### src/rtl/pattern_sequencer.sv
// rtl/pattern_sequencer.sv - test-pattern sequencer with serial ramp-step divider
module pattern_sequencer #(
  parameter int B               = 8,
  parameter int X_BITS          = 12,
  parameter int FRACTIONAL_BITS = 12,
  parameter int DWELL_BITS      = 8
) (
  input  logic                         clk_in,
  input  logic                         reset_n,
  input  logic                         vn_in,
  input  logic [X_BITS-1:0]            total_active_pix,
  input  logic                         auto_en,
  input  logic [7:0]                   manual_pattern,
  input  logic [DWELL_BITS-1:0]        dwell_frames,
  output logic [7:0]                   pattern,
  output logic [B+FRACTIONAL_BITS-1:0] ramp_step,
  output logic                         step_valid,
  output logic                         busy,
  output logic [DWELL_BITS-1:0]        frame_cnt
);

  localparam int W  = B + FRACTIONAL_BITS;
  localparam int CW = $clog2(W + 1);

  typedef enum logic [1:0] {S_IDLE, S_DIV, S_DONE} state_t;

  state_t                  state_q, state_d;
  logic [CW-1:0]           cnt_q, cnt_d;
  logic [X_BITS-1:0]       divisor_q, divisor_d;
  logic [X_BITS-1:0]       rem_q, rem_d;
  logic [W:0]              quot_q, quot_d;
  logic [W-1:0]            step_next_q, step_next_d;
  logic                    pending_q, pending_d;
  logic                    first_q;
  logic                    vn_d_q;
  logic [7:0]              pattern_q, pattern_d;
  logic [DWELL_BITS-1:0]   frame_cnt_q, frame_cnt_d;
  logic [W-1:0]            ramp_q, ramp_d;
  logic                    valid_q, valid_d;

  logic                    frame_start;
  logic                    div_change;
  logic                    start_div;
  logic [X_BITS:0]         rem_shift;
  logic [X_BITS-1:0]       rem_sub;
  logic                    rem_ge;
  logic [DWELL_BITS-1:0]   dwell_last;

  // The first cycle after reset release never counts as a frame start, so a
  // low vn_in at release is not mistaken for a falling edge.
  assign frame_start = ~first_q & vn_d_q & ~vn_in;
  assign div_change  = (total_active_pix != divisor_q);
  assign start_div   = ((state_q == S_IDLE) && (first_q || div_change)) ||
                       ((state_q == S_DIV) && div_change);

  // Dividend is 2^W: its only set bit enters the remainder on the first step.
  assign rem_shift = {rem_q, (cnt_q == '0)};
  assign rem_ge    = (rem_shift >= {1'b0, divisor_q});
  assign rem_sub   = rem_shift[X_BITS-1:0] - divisor_q;
  assign dwell_last = (dwell_frames == '0) ? '0 : dwell_frames - DWELL_BITS'(1);

  always_comb begin
    state_d     = state_q;
    cnt_d       = cnt_q;
    divisor_d   = divisor_q;
    rem_d       = rem_q;
    quot_d      = quot_q;
    step_next_d = step_next_q;
    pending_d   = pending_q;
    pattern_d   = pattern_q;
    frame_cnt_d = frame_cnt_q;
    ramp_d      = ramp_q;
    valid_d     = valid_q;

    if (frame_start) begin
      if (pending_q) begin
        ramp_d  = step_next_q;
        valid_d = 1'b1;
      end
      pending_d = 1'b0;
      if (!auto_en) begin
        pattern_d   = manual_pattern;
        frame_cnt_d = '0;
      end else if ((pattern_q == 8'd0) || (pattern_q > 8'd4)) begin
        pattern_d   = 8'd1;
        frame_cnt_d = '0;
      end else if (frame_cnt_q >= dwell_last) begin
        pattern_d   = (pattern_q == 8'd4) ? 8'd1 : pattern_q + 8'd1;
        frame_cnt_d = '0;
      end else begin
        frame_cnt_d = frame_cnt_q + DWELL_BITS'(1);
      end
    end

    if (start_div) begin
      divisor_d = total_active_pix;
      rem_d     = '0;
      cnt_d     = '0;
      if (total_active_pix == '0) begin
        quot_d  = '1;
        state_d = S_DONE;
      end else begin
        quot_d  = '0;
        state_d = S_DIV;
      end
    end else begin
      case (state_q)
        S_DIV: begin
          rem_d  = rem_ge ? rem_sub : rem_shift[X_BITS-1:0];
          quot_d = {quot_q[W-1:0], rem_ge};
          cnt_d  = cnt_q + CW'(1);
          if (cnt_q == CW'(W)) state_d = S_DONE;
        end
        S_DONE: begin
          // A result that reaches 2^W (divisor 1) saturates.
          step_next_d = quot_q[W] ? '1 : quot_q[W-1:0];
          pending_d   = 1'b1;
          state_d     = S_IDLE;
        end
        default: state_d = S_IDLE;
      endcase
    end
  end

  always_ff @(posedge clk_in or negedge reset_n) begin
    if (!reset_n) begin
      state_q     <= S_IDLE;
      cnt_q       <= '0;
      divisor_q   <= '0;
      rem_q       <= '0;
      quot_q      <= '0;
      step_next_q <= '0;
      pending_q   <= 1'b0;
      first_q     <= 1'b1;
      vn_d_q      <= 1'b1;
      pattern_q   <= '0;
      frame_cnt_q <= '0;
      ramp_q      <= '0;
      valid_q     <= 1'b0;
    end else begin
      state_q     <= state_d;
      cnt_q       <= cnt_d;
      divisor_q   <= divisor_d;
      rem_q       <= rem_d;
      quot_q      <= quot_d;
      step_next_q <= step_next_d;
      pending_q   <= pending_d;
      first_q     <= 1'b0;
      vn_d_q      <= vn_in;
      pattern_q   <= pattern_d;
      frame_cnt_q <= frame_cnt_d;
      ramp_q      <= ramp_d;
      valid_q     <= valid_d;
    end
  end

  assign pattern    = pattern_q;
  assign ramp_step  = ramp_q;
  assign step_valid = valid_q;
  assign busy       = (state_q == S_DIV);
  assign frame_cnt  = frame_cnt_q;

endmodule

### config.mk
export PLATFORM = ihp-sg13g2
export DESIGN_NAME = pattern_sequencer
export DESIGN_NICKNAME = d
export VERILOG_FILES = /design/src/rtl/pattern_sequencer.sv
export SDC_FILE = /design/constraint.sdc
export NUM_CORES = 1
export LEC_CHECK = 0
export BUFFER_PORTS_ARGS = -buffer_cell sg13g2_buf_1
export CORE_AREA = 25 25 225 248
export CTS_CLUSTER_SIZE = 5
export DETAILED_ROUTE_END_ITERATION = 10
export DIE_AREA = 0 0 250 273
export PLACE_DENSITY_LB_ADDON = 0.1
export SYNTH_ARGS = -nofsm -noshare
export SYNTH_HDL_FRONTEND = slang
export SYNTH_SLANG_ARGS = --single-unit
### constraint.sdc
create_clock -name clk_in -period 3.5 [get_ports clk_in]
set_clock_uncertainty 0.05 [all_clocks]
set_input_delay 0.35 -clock clk_in [delete_from_list [all_inputs] [get_ports clk_in]]
set_output_delay 0.35 -clock clk_in [all_outputs]
set_load 0.01 [all_outputs]
==> results of run 1 <==
## cell type report
cell class	count	area [µm²]
Fill cell	2984	31660
Multi-Input combinational cell	447	4696
Tie cell	1	7.258
Inverter	41	223.2
Clock buffer	17	749.3
Sequential cell	112	5487
Timing Repair Buffer	117	849.1
## worst max-delay path, delay by kind of cell (launching register included)
family	cells	cell delay, ps
AND/OR/NAND/NOR	4	860
AO/OA/AOI/OAI	4	490
flip-flops	1	240
buffers and inverters	1	220
XOR/XNOR	1	120
## path summary, 6_finish.rpt
check	start	to	slack, ps	cells past startpoint
min	vn_in	vn_d_q	170	2
min reg2reg	step_valid	step_valid	240	1
max reg2reg	divisor_q[5]	rem_q[2]	1390	10
max in group asynchronous	reset_n	frame_cnt[1]	2270	5
min in group asynchronous	reset_n	rem_q[11]	300	1
max	divisor_q[5]	rem_q[2]	1390	10
## state kept, by name, summed over array words and instances, names as in the netlist, 2 cells and up
register and cells:
state_q 2, pattern 8, frame_cnt 8, step_next_q 20, quot_q 21, cnt_q 5, divisor_q 12, rem_q 12
ramp_step 20
## kinds of logic (layout without fill, tap and decap cells)
group	after synthesis	after routing	share of synthesized area
compound gates	145	145	0.1290
flops	112	112	0.5074
simple gates	226	226	0.1898
mux	40	40	0.06712
other cells	1	1	0.0006712
buf+inv	83	175	0.05772
xor+xnor	36	36	0.04832
## cells in the mapped netlist (3+ instances only)
| cell | count | area share |
|---|---|---|
| sg13g2_nand4_1 | 9 | 0.0091 |
| sg13g2_buf_4 | 6 | 0.0081 |
| sg13g2_o21ai_1 | 61 | 0.051 |
| sg13g2_nor2_1 | 26 | 0.017 |
| sg13g2_and3_1 | 5 | 0.0059 |
| sg13g2_a21o_1 | 12 | 0.014 |
| sg13g2_xor2_1 | 16 | 0.021 |
| sg13g2_or2_1 | 4 | 0.0034 |
| sg13g2_a221oi_1 | 3 | 0.0040 |
| sg13g2_nand3b_1 | 6 | 0.0070 |
| sg13g2_nand3_1 | 17 | 0.014 |
| sg13g2_nor3_1 | 30 | 0.025 |
| sg13g2_nor2b_1 | 28 | 0.023 |
| sg13g2_buf_1 | 23 | 0.015 |
| sg13g2_xnor2_1 | 20 | 0.027 |
| sg13g2_a21oi_1 | 62 | 0.052 |
| sg13g2_buf_2 | 11 | 0.0092 |
| sg13g2_nand2b_1 | 36 | 0.030 |
| sg13g2_or3_1 | 3 | 0.0035 |
| sg13g2_a22oi_1 | 5 | 0.0050 |
| sg13g2_inv_1 | 41 | 0.021 |
| sg13g2_dfrbpq_1 | 112 | 0.51 |
| sg13g2_nor4_1 | 8 | 0.0081 |
| sg13g2_mux2_1 | 40 | 0.067 |
| sg13g2_nand2_1 | 43 | 0.029 |
## per-layer routing
layer,vias up,part of all wire,global-route usage
Metal1,2467,-,-
Metal2,2207,0.54,0.1049
Metal3,49,0.45,0.07058
Metal4,0,0.0095,0
Metal5,-,0,0
## where the power goes
| group | internal [mW] | switching, mW |
|---|---|---|
| logic | 0.0912 | 0.133 |
| clock network | 0.684 | 0.361 |
| registers | 1.80 | 0.0391 |
| total | 2.58 | 0.533 |
==> impl_metrics.json, run 1 <==
{
  "post-cts-setup-buffers": 0,
  "cts-root-to-sink-buffers": 2,
  "numClockSinks": 112,
  "clock_latency_ps": 300,
  "run_status": "finished, violations left",
  "critPathMaxFanout": 8,
  "antenna_violations_before_repair": 0,
  "final_util": 0.2750,
  "cts-hold-fix-buffers": 0,
  "post_dp_cell_area_um2": 11260,
  "metal3_wirelength_um": 9750,
  "final_min_period_over_clock_period": 0.6022,
  "fp.dieArea_um2": 68250,
  "layout_commonest_cell": "sg13g2_buf_1",
  "failed_checks": "fanout limit",
  "drtIter0Drc": 194,
  "path_class": "reg2reg",
  "p_per_area_nw_per_um2": 259.3,
  "cts_tree": "done",
  "routedWlPerCell_um": 29.43,
  "setup_slack_ps": 1392,
  "whs_ps": 168.7,
  "rsz_0062_raised_after_global_routing": "no",
  "place_congestion": 0.5074,
  "critPathRequiredTime_ps": 3620,
  "start_util": 0.2476,
  "postSynthCellCount": 643,
  "top_level_ports": 70,
  "ys_types": 35,
  "final_cell_mix": "sg13g2_buf_1, sg13g2_dfrbpq_1, sg13g2_a21oi_1, sg13g2_o21ai_1, sg13g2_nand2_1",
  "cap_violations": 0,
  "row_count": 58,
  "critPathArrivalTime_ps": 2230,
  "grt.total_usage": 0.04301,
  "drc": 0,
  "min_period_ps": 2108,
  "fin_hold_viols": 0,
  "drive_above_1_share": 0.03265,
  "timing.critical_path.slowest_stage_cell": "sg13g2_nor4_1",
  "dp_cells": 718,
  "cts-resized-gates": 0,
  "post_layout_nonfiller_instances": 735,
  "design_power_total_mw": 3.115,
  "fin_nets": 769,
  "antenna_violating_nets_post_route": 0,
  "tns_ps": 0,
  "slew_headroom": 0.7861,
  "ys.flop_type": "sg13g2_dfrbpq_1",
  "holdCritPathClass": "in2reg",
  "numCtsBuffers": 17,
  "vdd_drop_max_uv": 3472,
  "dp_hpwl_um": 17480,
  "global_route.overflow_total": 0,
  "critical_path.max_stage_delay_ps": 430,
  "drtPass1Iterations": 4,
  "clock.fmax_mhz": 474.4,
  "tap-cell-count": 0,
  "h-tree-depth": 4,
  "largest_net_degree_at_the_start_of_global_routing": 17,
  "total_leakage_power_nw": 2030,
  "critPathLaunchType": "flop",
  "stdcell_area_um2": 12010,
  "postRouteWirelength_um": 21630,
  "synth_area_per_cell_um2": 16.82,
  "timing.final.setup_violations": 0,
  "ys_seq_elements": 112,
  "grt_pass1_vias": 4900,
  "ys_warn_count": 1,
  "core_um2": 43670,
  "cts-root-buf": "sg13g2_buf_8",
  "clk_pin_slew_ps": 30,
  "routed-via-count": 4723,
  "port_buffers": 69,
  "diodes": 0,
  "wl_metal4_um": 206,
  "critical_path.cell_chain": "nand2b_1 > a21oi_2 > o21ai_1 > nor4_1 > nand2_2 > a21oi_2 > buf_1 > nand3_1 > xor2_1 > o21ai_1",
  "syn-num-nets": 675,
  "timing_max_transition_violations_final": 0,
  "worst_setup_path_end_kind": "flop",
  "max_slew.worst_pin.slew_ps": 536.4,
  "post_synth_instance_area_um2": 10810,
  "fanout_violations": 1,
  "viasPerCell": 6.426,
  "fp.dieH_um": 273,
  "die_w_um": 250,
  "placement.setup.worst_slack_ps": 1153,
  "yosysSeqAreaShare": 0.5074,
  "flow.area_growth_from_synthesis_pct": 11.07,
  "grt_pass1_wl_um": 33380,
  "wl_metal2_um": 11680
}
Power figures use the tool's default switching activity.
==> run 2: changes to the inputs <==
==> constraint.sdc (replaced) <==
create_clock -name clk_in -period 1.9 [get_ports clk_in]
set_clock_uncertainty 0.05 [all_clocks]
set_input_delay 0.19 -clock clk_in [delete_from_list [all_inputs] [get_ports clk_in]]
set_output_delay 0.19 -clock clk_in [all_outputs]
set_load 0.01 [all_outputs]
==> run 2 against run 1 <==
Effect of this change: the flow still finishes with violations (fanout limit); combinational power up 89%; setup slack worse by 1300 ps; hold slack worse by 140 ps; first-iteration DRC count down 13%; critical path depth unchanged; highest routed layer unchanged.
==> impl_metrics.json, run 2 (synthesized netlist as in run 1, its figures left out) <==
{
  "run_status": "finished, violations left",
  "failed_checks": "fanout limit",
  "fp.dieArea_um2": 68250,
  "tns_ps": 0,
  "combinationalPowerShare": 0.074,
  "postRouteWirelength_um": 22370,
  "sequential_cell_area_um2": 5489,
  "antenna_violating_nets_post_route": 0,
  "top_level_ports": 70,
  "slew_headroom": 0.8582,
  "worst_setup_path_end_kind": "flop",
  "routed-via-count": 4807,
  "critPathMaxFanout": 3,
  "fin_hold_viols": 0,
  "holdCritPathClass": "in2reg",
  "timing.final.setup_violations": 0,
  "post_dp_cell_area_um2": 11530,
  "internal-power_mw": 4.762,
  "diodes": 0,
  "final_cell_mix": "sg13g2_buf_1, sg13g2_dfrbpq_1, sg13g2_a21oi_1, sg13g2_o21ai_1, sg13g2_nand2_1",
  "flow.area_growth_from_synthesis_pct": 14.01,
  "min_period_ps": 1770,
  "largest_net_degree_at_the_start_of_global_routing": 17,
  "p_per_area_nw_per_um2": 466.5,
  "worst-r2r-setup-slack_ps": 130,
  "fin_nets": 806,
  "grt.total_usage": 0.04433,
  "clk_pin_slew_ps": 30,
  "area_occupied_by_multi_input_gates_um2": 4710,
  "fp.dieH_um": 273,
  "max_ffs_per_register": 21,
  "grt_pass1_wl_um": 34660,
  "tap-cell-count": 0,
  "clock_latency_ps": 300,
  "cts-root-to-sink-buffers": 2,
  "drtIter0Drc": 169,
  "clock.fmax_mhz": 565.0,
  "numCtsBuffers": 17,
  "antenna_violations_before_repair": 0,
  "die_w_um": 250,
  "cts-root-buf": "sg13g2_buf_8",
  "viasPerCell": 6.227,
  "final_min_period_over_clock_period": 0.9316,
  "fanout_violations": 1,
  "stdcell_area_um2": 12330,
  "drive_above_1_share": 0.04793,
  "port_buffers": 69,
  "cts_tree": "done",
  "total_leakage_power_nw": 2010,
  "critPathLaunchType": "flop",
  "drc": 0,
  "cap_violations": 0,
  "vdd_drop_max_uv": 7397,
  "drtPass1Iterations": 4,
  "global_route.overflow_total": 0,
  "layout_commonest_cell": "sg13g2_buf_1",
  "row_count": 58,
  "routedWlPerCell_um": 28.98,
  "fillerInstances": 2966,
  "start_util": 0.2476,
  "netSwitchingFraction": 0.1716,
  "pwr-share-seq": 0.590,
  "numClockSinks": 112,
  "rsz_0062_raised_after_global_routing": "no",
  "netSwitchingPower_mw": 0.9871,
  "h-tree-depth": 4,
  "grt_pass1_vias": 4960,
  "critPathArrivalTime_ps": 1900,
  "whs_ps": 25.44,
  "largest-register": "quot_q",
  "clockPowerShare": 0.336,
  "place_congestion": 0.5080,
  "core_um2": 43670,
  "path_class": "reg2reg",
  "critPathRequiredTime_ps": 2030,
  "dp_hpwl_um": 18100,
  "max_slew.worst_pin.slew_ps": 355.7,
  "timing_max_transition_violations_final": 0
}
run 2: changes by cell type in the layout (fill, tap and decap cells not counted), sizes merged:
cell | before | now
buf | 134 | 171
run 2: final cells by class:
| class | instances | area share |
|---|---|---|
| multi-input cells | 447 | 0.3820 |
| tie cells | 1 | 0.0005887 |
| inverters | 41 | 0.01810 |
| repair buffers | 154 | 0.09330 |
| flip-flops and latches | 112 | 0.4452 |
| clock buffers | 17 | 0.06078 |
run 2: power by group through the flow:
stage / sequential, mW / clock (mW) / combinational [mW]
global route: 3.41 / 2.07 / 0.476
finish: 3.40 / 1.93 / 0.424
global placement: 3.42 / 0 / 0.425
floorplan: 3.42 / 0 / 0.248
detailed placement: 3.43 / 0 / 0.427
CTS: 3.40 / 1.98 / 0.430
run 2: per-layer routing:
layer / vias to the layer above / track usage / wire [µm]
Metal1: 2536 / - / -
Metal2: 2232 / 0.1101 / 12250
Metal3: 39 / 0.07123 / 9946
Metal4: 0 / 0 / 177
Metal5: - / 0 / 0
run 2: repair_timing:
| item | in CTS | in global routing |
|---|---|---|
| hold buffers | 0 | 0 |
| setup buffers | 0 | 4 |
| resized for setup | 0 | 5 |
| setup endpoints to repair | 0 | 16 |
run 2: per-stage QoR:
stage	util	worst slack (ps)	total power, mW	std cells
after floorplan	-	345.8	3.665	643
after global placement	0.2640	90.99	3.849	751
after detailed placement	0.2640	123.9	3.854	751
after CTS	0.2812	139.5	5.807	768
after global routing	0.2823	20.15	5.951	772
final	0.2823	130.0	5.751	772
run 2: path summary, 6_finish.rpt:
check                                        from          to  cells after the start
max in group asynchronous                 reset_n   pending_q                      4
worst max-delay path                     cnt_q[1]   rem_q[10]                     10
min in group asynchronous                 reset_n   quot_q[7]                      2
worst min register to register         step_valid  step_valid                      1
worst max register to register           cnt_q[1]   rem_q[10]                     10
worst min-delay path            manual_pattern[3]  pattern[3]                      3
run 2: worst max-delay path, cell delays in order, from the launching register on:
cell and delay (ps):
sg13g2_dfrbpq_1 180, sg13g2_or3_2 210, sg13g2_o21ai_1 160, sg13g2_nand3_1 190, sg13g2_nand4_1 180, sg13g2_buf_1 130, sg13g2_nand3_1 120, sg13g2_a21oi_1 110
sg13g2_xnor2_1 110, sg13g2_mux2_1 180, sg13g2_nand2_1 40
==> run 3: changes to the inputs <==
--- a/config.mk
+++ b/config.mk
@@ -6,6 +6,8 @@
 export NUM_CORES = 1
 export LEC_CHECK = 0
 export BUFFER_PORTS_ARGS = -buffer_cell sg13g2_buf_1
+export CELL_PAD_IN_SITES_DETAIL_PLACEMENT = 1
+export CELL_PAD_IN_SITES_GLOBAL_PLACEMENT = 1
 export CORE_AREA = 25 25 225 248
 export CTS_CLUSTER_SIZE = 5
 export DETAILED_ROUTE_END_ITERATION = 10
==> run 3 against run 2 <==
Effect of this change: the run still ends with fanout limit unresolved; critical path type unchanged; register-to-register slack better by 60 ps; sequential share of layout area down 0.15 points; critical endpoint is now rem_q[7]; combinational power up 3%; count of clock-buffer cells in the layout unchanged.
==> impl_metrics.json, run 3 (synthesized netlist as in run 1, its figures left out) <==
{
  "holdCritPathClass": "in2reg",
  "flow.area_growth_from_synthesis_pct": 14.35,
  "p_per_area_nw_per_um2": 466.1,
  "cts-root-to-sink-buffers": 2,
  "final_cell_mix": "sg13g2_buf_1, sg13g2_dfrbpq_1, sg13g2_o21ai_1, sg13g2_a21oi_1, sg13g2_nand2_1",
  "final_util": 0.2831,
  "critPathArrivalTime_ps": 1820,
  "postRouteWirelength_um": 23280,
  "routed-via-count": 4757,
  "h-tree-depth": 4,
  "grt_pass1_vias": 5247,
  "drtIter0Drc": 167,
  "max_slew.worst_pin.slew_ps": 317.3,
  "numClockSinks": 112,
  "vdd_drop_max_uv": 9342,
  "cts_tree": "done",
  "critPathMaxFanout": 5,
  "timing.final.setup_violations": 0,
  "min_period_ps": 1711,
  "critPathRequiredTime_ps": 2010,
  "clk_pin_slew_ps": 30,
  "critPathLaunchType": "flop",
  "cts-root-buf": "sg13g2_buf_8",
  "place_congestion": 0.4869,
  "failed_checks": "fanout limit",
  "worst_setup_path_end_kind": "flop",
  "drive_above_1_share": 0.05325,
  "drc": 0,
  "start_util": 0.2476,
  "fin_nets": 804,
  "row_count": 58,
  "port_buffers": 69,
  "dp_hpwl_um": 18420,
  "grt_pass1_wl_um": 36180,
  "fp.dieH_um": 273,
  "clock.fmax_mhz": 584.3,
  "path_class": "reg2reg",
  "clock_latency_ps": 310,
  "viasPerCell": 6.178,
  "layout_commonest_cell": "sg13g2_buf_1",
  "placement.setup.worst_slack_ps": 65.39,
  "setup_slack_ps": 188.6,
  "routedWlPerCell_um": 30.23,
  "antenna_violating_nets_post_route": 0,
  "area_occupied_by_multi_input_gates_um2": 4705,
  "global_route.overflow_total": 0,
  "top_level_ports": 70,
  "tap-cell-count": 0,
  "sequential_cell_area_um2": 5487,
  "fillerInstances": 3153,
  "slew_headroom": 0.8734,
  "grt.total_usage": 0.04660,
  "core_um2": 43670,
  "diodes": 0,
  "total_leakage_power_nw": 1954,
  "cap_violations": 0,
  "largest_net_degree_at_the_start_of_global_routing": 17,
  "fp.dieArea_um2": 68250,
  "whs_ps": 31.75,
  "numCtsBuffers": 17,
  "antenna_violations_before_repair": 0,
  "fanout_violations": 1,
  "max_ffs_per_register": 21,
  "timing_max_transition_violations_final": 0,
  "fin_hold_viols": 0,
  "drtPass1Iterations": 4,
  "die_w_um": 250,
  "largest-register": "quot_q",
  "run_status": "finished, violations left",
  "final_min_period_over_clock_period": 0.9008
}
==> run 3: cell type report <==
type	count	area share
Sequential cell	112	0.4437
Multi-Input combinational cell	447	0.3805
Timing Repair Buffer	152	0.09641
Clock buffer	17	0.06060
Inverter	41	0.01820
Tie cell	1	0.0005869
==> run 3: where the power goes <==
| group | switching (mW) | internal [mW] | total [mW] |
|---|---|---|---|
| sequential | 0.0716 | 3.32 | 3.40 |
| combinational | 0.249 | 0.187 | 0.436 |
| clock | 0.669 | 1.26 | 1.93 |
==> run 3: layer usage <==
layer	share of wire	routed length (µm)	global-route usage
Metal4	0.0071	165	0.0008958
Metal5	0	0	0
Metal3	0.42	9836	0.07214
Metal2	0.57	13280	0.1183
==> run 3: worst paths after layout <==
path                       cells after the start  slack (ps)               from         endpoint
setup / recovery                              11         190           rem_q[4]         rem_q[7]
hold / removal                                 3          30  manual_pattern[3]       pattern[3]
setup reg to reg                              11         190           rem_q[4]         rem_q[7]
hold reg to reg                                2         240    step_next_q[19]  step_next_q[19]
max in group asynchronous                      4        1080            reset_n         cnt_q[1]
min in group asynchronous                      1         140            reset_n   step_next_q[5]
==> run 3: critical path: stages, from the launching register on <==
cell and delay [ps]:
sg13g2_dfrbpq_1 230, sg13g2_nand2b_1 130, sg13g2_a21oi_2 160, sg13g2_nor2_1 70
sg13g2_nor4_1 160, sg13g2_buf_1 160, sg13g2_nand2_2 70, sg13g2_a21oi_2 120
sg13g2_buf_1 140, sg13g2_nand2_1 80, sg13g2_xor2_1 110, sg13g2_o21ai_1 100
==> run 3: repair_timing <==
| action | 4_1_cts | 5_1_grt |
|---|---|---|
| hold endpoints to repair | 1 | 0 |
| hold buffers | 1 | 0 |
| setup endpoints to repair | 0 | 25 |
| setup buffers | 0 | 2 |
| gates resized for setup | 0 | 5 |
==> run 3: metrics by stage <==
step | power (mW) | TNS (ps) | std cells | instance area (µm²)
2_1_floorplan | 3.665 | 0 | 643 | 10810
5_1_grt | 5.989 | -0.8127 | 770 | 12370
4_1_cts | 5.843 | 0 | 768 | 12330
6_report | 5.763 | 0 | 770 | 12370
3_5_place_dp | 3.868 | 0 | 750 | 11570
3_3_place_gp | 3.861 | 0 | 748 | 11550
